[src/rtl/ntt_add_pkg.sv]
// Shared definitions for the NTT wide modular adder datapath.
package ntt_add_pkg;

  localparam int unsigned WIDTH_DEFAULT = 128;

  typedef logic [WIDTH_DEFAULT-1:0] operand_t;

  // Ceiling log2 for elaboration-time sizing.
  function automatic int unsigned clog2(input int unsigned value);
    int unsigned r;
    r = 0;
    while ((64'd1 << r) < 64'(value)) r++;
    return r;
  endfunction

  // Number of register stages needed to cover all prefix levels.
  function automatic int unsigned num_stages(input int unsigned width, input int unsigned lps);
    return (clog2(width) + lps - 1) / lps;
  endfunction

endpackage

[src/rtl/kogge_stone_level.sv]
// One Kogge-Stone prefix level: combine each bit with the bit DIST below it.
module kogge_stone_level #(
  parameter int unsigned WIDTH = 128,
  parameter int unsigned DIST  = 1
) (
  input  logic [WIDTH-1:0] g,
  input  logic [WIDTH-1:0] p,
  output logic [WIDTH-1:0] g_next,
  output logic [WIDTH-1:0] p_next
);

  // Bits below DIST have no partner at this level and pass through.
  for (genvar i = 0; i < WIDTH; i++) begin : gen_bit
    if (i >= DIST) begin : g_comb
      assign g_next[i] = g[i] | (p[i] & g[i-DIST]);
      assign p_next[i] = p[i] & p[i-DIST];
    end else begin : g_pass
      assign g_next[i] = g[i];
      assign p_next[i] = p[i];
    end
  end

endmodule

[src/rtl/prefix_carry_pipe.sv]
// Pipelined Kogge-Stone carry generator with a global-stall valid/ready pipeline.
module prefix_carry_pipe
  import ntt_add_pkg::*;
#(
  parameter int unsigned WIDTH            = WIDTH_DEFAULT,
  parameter int unsigned LEVELS_PER_STAGE = 2
) (
  input  logic             clk,
  input  logic             rst_n,
  input  logic             in_valid,
  output logic             in_ready,
  input  logic [WIDTH-1:0] a,
  input  logic [WIDTH-1:0] b,
  input  logic             cin,
  output logic             out_valid,
  input  logic             out_ready,
  output logic [WIDTH-1:0] p_out,
  output logic [WIDTH-1:0] c_out,
  output logic             cout
);

  localparam int unsigned LOG2W      = clog2(WIDTH);
  localparam int unsigned LPS        = LEVELS_PER_STAGE;
  localparam int unsigned NUM_STAGES = num_stages(WIDTH, LPS);

  logic             advance;
  logic [WIDTH-1:0] pre_g;
  logic [WIDTH-1:0] pre_p;

  // Whole pipeline moves together whenever the output slot is free.
  assign advance  = !out_valid || out_ready;
  assign in_ready = advance;

  // Generate/propagate, with cin folded into bit 0 generate.
  assign pre_p = a ^ b;
  assign pre_g = (a & b) | {{(WIDTH-1){1'b0}}, pre_p[0] & cin};

  // Prefix levels; the first level of each stage reads the previous stage register.
  for (genvar k = 0; k < LOG2W; k++) begin : gen_lvl
    logic [WIDTH-1:0] g;
    logic [WIDTH-1:0] p;
    logic [WIDTH-1:0] g_nxt;

    if (k == 0) begin : g_src
      assign g = pre_g;
      assign p = pre_p;
    end else if ((k % LPS) == 0) begin : g_src
      assign g = gen_stage[k/LPS-1].g_q;
      assign p = gen_stage[k/LPS-1].g_pg.pg_q;
    end else begin : g_src
      assign g = gen_lvl[k-1].g_nxt;
      assign p = gen_lvl[k-1].g_mid.p_nxt;
    end

    // Group propagate of the final level has no consumer.
    if (k == LOG2W-1) begin : g_last
      logic [WIDTH-1:0] p_unused;
      kogge_stone_level #(.WIDTH(WIDTH), .DIST(32'd1 << k)) u_level (
        .g      (g),
        .p      (p),
        .g_next (g_nxt),
        .p_next (p_unused)
      );
    end else begin : g_mid
      logic [WIDTH-1:0] p_nxt;
      kogge_stone_level #(.WIDTH(WIDTH), .DIST(32'd1 << k)) u_level (
        .g      (g),
        .p      (p),
        .g_next (g_nxt),
        .p_next (p_nxt)
      );
    end
  end

  // Stage registers: group G, original p, cin and valid; group P only where a later level needs it.
  for (genvar s = 0; s < NUM_STAGES; s++) begin : gen_stage
    localparam int unsigned LAST_LVL = ((((s+1)*LPS) < LOG2W) ? ((s+1)*LPS) : LOG2W) - 1;

    logic [WIDTH-1:0] g_q;
    logic [WIDTH-1:0] p_q;
    logic             cin_q;
    logic             v_q;
    logic [WIDTH-1:0] p_d;
    logic             cin_d;
    logic             v_d;

    if (s == 0) begin : g_head
      assign p_d   = pre_p;
      assign cin_d = cin;
      assign v_d   = in_valid;
    end else begin : g_head
      assign p_d   = gen_stage[s-1].p_q;
      assign cin_d = gen_stage[s-1].cin_q;
      assign v_d   = gen_stage[s-1].v_q;
    end

    // Shift on advance, bubbles included; hold otherwise.
    always_ff @(posedge clk or negedge rst_n) begin
      if (!rst_n) begin
        g_q   <= '0;
        p_q   <= '0;
        cin_q <= 1'b0;
        v_q   <= 1'b0;
      end else if (advance) begin
        g_q   <= gen_lvl[LAST_LVL].g_nxt;
        p_q   <= p_d;
        cin_q <= cin_d;
        v_q   <= v_d;
      end
    end

    if (s < NUM_STAGES-1) begin : g_pg
      logic [WIDTH-1:0] pg_q;

      // Group propagate carried into the next stage's levels.
      always_ff @(posedge clk or negedge rst_n) begin
        if (!rst_n) begin
          pg_q <= '0;
        end else if (advance) begin
          pg_q <= gen_lvl[LAST_LVL].g_mid.p_nxt;
        end
      end
    end
  end

  // Outputs come straight from the last stage register.
  assign out_valid = gen_stage[NUM_STAGES-1].v_q;
  assign p_out     = gen_stage[NUM_STAGES-1].p_q;
  assign c_out     = {gen_stage[NUM_STAGES-1].g_q[WIDTH-2:0], gen_stage[NUM_STAGES-1].cin_q};
  assign cout      = gen_stage[NUM_STAGES-1].g_q[WIDTH-1];

endmodule
[config.mk]
export PLATFORM = asap7
export DESIGN_NAME = prefix_carry_pipe
export DESIGN_NICKNAME = d
export VERILOG_FILES = /design/src/rtl/ntt_add_pkg.sv /design/src/rtl/kogge_stone_level.sv /design/src/rtl/prefix_carry_pipe.sv
export SDC_FILE = /design/constraint.sdc
export NUM_CORES = 2
export LEC_CHECK = 0
export BUFFER_PORTS_ARGS = -buffer_cell BUFx3_ASAP7_75t_R
export CORE_UTILIZATION = 40
export CORNER = BC
export DETAILED_ROUTE_END_ITERATION = 10
export PLACE_DENSITY = 0.58
export REMOVE_ABC_BUFFERS = 1
export SYNTH_ARGS = -nofsm -noshare
export SYNTH_HDL_FRONTEND = slang
export SYNTH_HIERARCHICAL = 1
export SYNTH_MINIMUM_KEEP_SIZE = 0
export SYNTH_SLANG_ARGS = --single-unit
[constraint.sdc]
# times in ps, capacitances in fF
create_clock -name clk -period 220 [get_ports clk]
set_clock_uncertainty 10 [all_clocks]
set_input_delay 11 -clock clk [delete_from_list [all_inputs] [get_ports clk]]
set_output_delay 11 -clock clk [all_outputs]
set_load 1 [all_outputs]
# Yosys cells after proc, flatten, opt, wreduce, memory -nomap -nowiden
# Cells that the tools add are included.
dict set report classes {
  add_sub_neg 0
  n_reduce_logical 2
  n_mul 0
  n_bitwise 2247
  muxes 0
  shifts 0
  n_lt_le_gt_ge 0
  n_eq_ne 0
  n_div 0
}
# operator n
set op_table {}
lappend op_table {{1-bit bitwise AND} 1475}
lappend op_table {{1-bit bitwise OR} 769}
lappend op_table {{128-bit bitwise AND} 1}
lappend op_table {{128-bit by 1-bit bitwise OR with 128-bit output} 1}
lappend op_table {{128-bit XOR} 1}
lappend op_table {{1-bit logical NOT} 1}
lappend op_table {{1-bit logical OR} 1}
dict set report totals {
  regBits 1416
  memories 0
  latch_bits 0
  elab_cells 2268
  output_inout_bits 259
  input_bits 261
  ram_bits 0
  mem_bits_ro 0
}

# Logic depth before layout (Yosys ltp)
dict set report logic_depth {
  depth_word 7
  mapped_depth 7
}

# Modules after synthesis
# Netlist, hierarchy kept.
# module area_per_inst_um2 instances cells_each
set modules_own_cells {}
lappend modules_own_cells {prefix_carry_pipe 896.539 1 5846}
lappend modules_own_cells {{kogge_stone_level (gen_lvl[0].g_mid.u_level)} 24.217 1 256}
lappend modules_own_cells {{kogge_stone_level (gen_lvl[1].g_mid.u_level)} 24.174 1 256}
lappend modules_own_cells {{kogge_stone_level (gen_lvl[2].g_mid.u_level)} 24.086 1 256}
lappend modules_own_cells {{kogge_stone_level (gen_lvl[3].g_mid.u_level)} 23.911 1 256}
lappend modules_own_cells {{kogge_stone_level (gen_lvl[4].g_mid.u_level)} 23.561 1 256}
lappend modules_own_cells {{kogge_stone_level (gen_lvl[5].g_mid.u_level)} 22.861 1 256}
lappend modules_own_cells {{kogge_stone_level (gen_lvl[6].g_last.u_level)} 21.462 1 256}

# Worst setup path after synthesis
# OpenSTA, ideal clock, no wires.
dict set report synth_timing {
  path_type {register to register}
  start {reg gen_stage[3].v_q (netlist: out_valid)}
  end {reg gen_stage[3].p_q[106] (netlist: p_out[106])}
  path_buffers 3
  synth_period_minus_slack_ps 186.2
  t_required_ps 195.3
  path_slack_ps 33.8
  stages_incl_launch_ff 8
  setup_ps 14.7
  arrival_ps 161.5
  cell_sequence {DFFASRHQNx1 > NOR2x2 > INVx3 > BUFx3 > BUFx3 > BUFx4f > NAND2x1 > OA21x2}
}
dict set report synth_via {
  elab_chain_cells 2
}
# item line
set synth_rtl {}
lappend synth_rtl {{start, declared} prefix_carry_pipe.sv:82} ;# logic v_q;
lappend synth_rtl {{start signal, assigned} prefix_carry_pipe.sv:108} ;# v_q <= v_d;
lappend synth_rtl {{1-bit logical NOT} prefix_carry_pipe.sv:31} ;# assign advance = !out_valid || out_ready;
lappend synth_rtl {{1-bit logical OR} prefix_carry_pipe.sv:31}
lappend synth_rtl {{end signal, assigned} prefix_carry_pipe.sv:106} ;# p_q <= p_d;
lappend synth_rtl {{end, declared} prefix_carry_pipe.sv:80} ;# logic [WIDTH-1:0] p_q;
# No other way between the ends.
# A chain may end at the register's enable or synchronous reset.

# Worst setup path in the final report
dict set report layout_timing {
  start {reg gen_stage[3].v_q (netlist: out_valid)}
  end {reg gen_stage[2].p_q[66]}
}
dict set report layout_via {
  elab_chain_cells 2
}
# item line
set layout_rtl {}
lappend layout_rtl {{1-bit logical NOT} prefix_carry_pipe.sv:31}
lappend layout_rtl {{1-bit logical OR} prefix_carry_pipe.sv:31}
lappend layout_rtl {{end signal, assigned} prefix_carry_pipe.sv:106}
lappend layout_rtl {{end, declared} prefix_carry_pipe.sv:80}
# No other way between the ends.

==> impl_table.tex <==
\begin{tabular}{lr}
\hline
Metric & Value \\
\hline
\multicolumn{2}{l}{\textbf{Setup path}} \\
Max FO, Critical Path & 54 \\
Crit path depth & 8 \\
Cell class contributing the biggest share of worst-path delay & buffers and inverters \\
Delay of the slowest cell on the worst path & 49 ps \\
Cell depth of the worst flop-to-flop path & 8 \\
Crit-path most repeated cell & BUFx12f\_ASAP7\_75t\_R \\
Critical path buffer and inverter count & 5 \\
Cell type of the slowest stage on the worst timing path & DFFASRHQNx1\_ASAP7\_75t\_R \\
Required time at the worst-slack endpoint & between 200 and 300 ps \\
Element type at the critical path end & flop \\
Capturing point of the worst reg2reg path & gen\_stage[2].p\_q[66]\$\_DFFE\_PN0P\_ \\
Critical path origin & out\_valid\$\_DFFE\_PN0P\_ \\
Critical path capture point & gen\_stage[2].p\_q[66]\$\_DFFE\_PN0P\_ \\
Cell breakdown of the critical path & NOR2x2 -> BUFx6f -> BUFx6f -> BUFx12f -> BUFx12f -> BUFx12f -> AND2x4 -> AOI21x1 \\
Setup slack of the worst register-to-register path & -42 ps \\
Startpoint of the most critical register-to-register path & out\_valid\$\_DFFE\_PN0P\_ \\
Nature of the critical path startpoint & flop \\
Worst endpoint data arrival time & 314 ps \\
Path type of the worst setup path & reg2reg \\
\multicolumn{2}{l}{\textbf{Drt}} \\
Drt drc & 0 \\
Detailed router's first-iteration violation count & between 1500 and 2000 \\
Number of routed nets with antenna violations & 0 \\
Count of TritonRoute iterations in the first routing pass & 4 \\
Vias per cell & 6.74 \\
Wirelength, routed & between 20000 and 30000 um \\
Vias & 74800 \\
Wire length on M2 & 10500 um \\
DR WL M4 & 2740 um \\
M3 wire length & $\sim$13000 um \\
Wire per inst & 2.45 um \\
\multicolumn{2}{l}{\textbf{Die}} \\
Chip height & around 52 um \\
Standard-cell rows & 183 \\
I/O pins & 520 \\
Area of the die & between 2000 and 3000 um\^{}2 \\
Initial Utilization & 0.403 \\
Width of the chip & 51.7 um \\
Core Region & between 2000 and 2500 um\^{}2 \\
\multicolumn{2}{l}{\textbf{Global routing}} \\
GR Util M2 & 0.293 \\
Largest net degree at the start of global routing & 93 \\
Global route total overflow & 0 \\
Most heavily used metal layer in global routing & M2 \\
Global router's overall resource usage & 0.119 \\
M4 Track Usage GR & 0.0252 \\
Via count of the first global-routing pass & 67500 \\
Global-route wire length before repair & 39900 um \\
M3 Use GR & 0.241 \\
\multicolumn{2}{l}{\textbf{CTS}} \\
Clock tree buffer depth & 3 \\
Number of buffers created by CTS & 74 \\
Register clock-pin slew on the reported worst setup and hold paths & between 10 and 15 ps \\
Count of clock tree sinks & 1332 \\
Number of H-tree levels & 3 \\
Clock latency reported for the late side of the worst-skew pair & between 80 and 90 ps \\
TritonCTS clock tree & done \\
Clock Tree Root & BUFx16f\_ASAP7\_75t\_R \\
\multicolumn{2}{l}{\textbf{Status}} \\
Violated checks & negative setup slack \\
Result of the run & finished with violations \\
\multicolumn{2}{l}{\textbf{Place}} \\
Port Buffer Count & 519 \\
Final Wtd Congestion & 0.605 \\
Estimated wirelength of the detail-placed design & around 19000 um \\
\multicolumn{2}{l}{\textbf{STA}} \\
Final worst slack & -41.6 ps \\
Final count of negative-setup-slack endpoints & 1177 \\
Max-slew violation total from the final report & 0 \\
Fin crit share & 1.19 \\
Transition time at the pin with the least slew margin & 208 ps \\
Worst rel slew slack & 0.350 \\
Final sum of negative setup slack & -21689 ps \\
Unrepaired setup endpoints after global routing & yes \\
Fin crit period & 262 ps \\
Fin Hold WS & about 17 ps \\
Final hold violation count & 0 \\
Top achievable clock speed & $\sim$3.8 GHz \\
\multicolumn{2}{l}{\textbf{Power}} \\
Power Density & 29800 nW/um\^{}2 \\
Internal power & about 0.026 W \\
Net switching power of the design & roughly 0.013 W \\
Sequential share of power & 0.364 \\
Portion of total power attributed to the clock network & 0.216 \\
Fraction of power spent switching nets & 0.323 \\
Peak ir drop on the vdd network & 13.7 mV \\
Total leakage power & slightly above 700 nW \\
Part of the power in combinational logic & 0.421 \\
\multicolumn{2}{l}{\textbf{Layout}} \\
Number of antenna cells inserted & 0 \\
Post-synthesis to final-layout area growth & 31.3\% \\
Number of nets in the final layout & 10900 \\
Share of post-route cells with drive strength above 1 & 0.539 \\
\multicolumn{2}{l}{\textbf{Run}} \\
Max Cap Viol & 0 \\
\multicolumn{2}{l}{\textbf{Synth}} \\
Post-Syn Area & between 900 and 1000 um\^{}2 \\
Number of warnings printed during yosys synthesis & 39 \\
Synthesized area per cell & 0.141 um\^{}2 \\
Post-synthesis cell count & 7035 \\
\multicolumn{2}{l}{\textbf{Min path}} \\
Worst hold path type & in2async \\
\hline
\end{tabular}
tightest hold or removal path: stages:
cell,delay (ps)
BUFx2_ASAP7_75t_R,11
BUFx12_ASAP7_75t_R,15
BUFx2_ASAP7_75t_R,50
BUFx3_ASAP7_75t_R,37
what timing repair did:
action	in CTS	in global routing
gates cloned	46	30
hold endpoints to repair	1763	0
setup buffers	49	35
setup endpoints to repair	991	1316
resized for setup	203	156
pin swaps	33	21
hold buffers	1735	0
sequential cells by signal, summed over array words and instances (netlist names):
register,cells
gen_stage.v_q,3
gen_stage.cin_q,4
gen_lvl.p,300
out_valid,1
p_out,128
gen_lvl.g,384
gen_stage.p_q,384
gen_stage.g_q,128
layout by cell type, fill, tap and decap left out, drive strengths merged:
cell,count
AND2,1841
AO21,1583
AOI21,260
BUF,2689
CKINVDC,4
DFFASRHQN,1332
INV,963
MAJ,1
NAND2,258
NOR2,3
OA21,257
TIEHI,1332
XOR2,128
layout make-up:
type                            count  area (um^2)
Clock buffer                      104         36.2
Clock inverter                     23         2.64
Fill cell                       12300         1160
Inverter                          943         41.6
Multi-Input combinational cell   4331          415
Sequential cell                  1332          505
Tap cell                          458         13.4
Tie cell                         1332         58.3
Timing Repair Buffer             2585          226
Timing Repair inverter              1        0.321
power by group through the flow:
stage / clock network (W) / logic (W) / registers [W]
finish: 0.00836 / 0.0163 / 0.0141
global route: 0.00866 / 0.0170 / 0.0142
CTS: 0.00841 / 0.0157 / 0.0141
detailed placement: 0 / 0.0140 / 0.0142
global placement: 0 / 0.0139 / 0.0142
floorplan: 0 / 0.00658 / 0.00989
worst min path at each step:
| stage | startpoint | to | slack [ps] |
|---|---|---|---|
| 2_1_floorplan | rst_n | gen_lvl[2].g[0]$_DFFE_PN0P_ | -16 |
| 3_3_place_gp | in_valid | gen_stage[0].v_q$_DFFE_PN0P_ | 16 |
| 3_5_place_dp | in_valid | gen_stage[0].v_q$_DFFE_PN0P_ | 17 |
| 4_1_cts | b[107] | gen_stage[0].p_q[107]$_DFFE_PN0P_ | 0.05 |
| 5_1_grt | b[7] | gen_stage[0].p_q[7]$_DFFE_PN0P_ | 11 |
| 6_report | rst_n | p_out[113]$_DFFE_PN0P_ | 17 |
layer usage:
metal | up-vias | part of all wire
M6 | 4 | 0
M2 | 42400 | 0.39
M5 | 6 | 0.027
M7 | - | 0.00059
M3 | 4293 | 0.49
M1 | 27700 | -
M4 | 481 | 0.10
metrics by stage:
step	util	instances	power (W)	area (um^2)	worst slack, ps
6_report	0.529	11100	0.0388	1300	-41.6
5_1_grt	0.529	11100	0.0399	1300	-42.6
4_1_cts	0.523	11000	0.0382	1280	-42.8
3_5_place_dp	0.447	9090	0.0283	1100	-15.5
3_3_place_gp	0.447	9090	0.0282	1100	-15.0
2_1_floorplan	-	7938	0.0165	1020	-6552
Power figures use the tool's default switching activity.
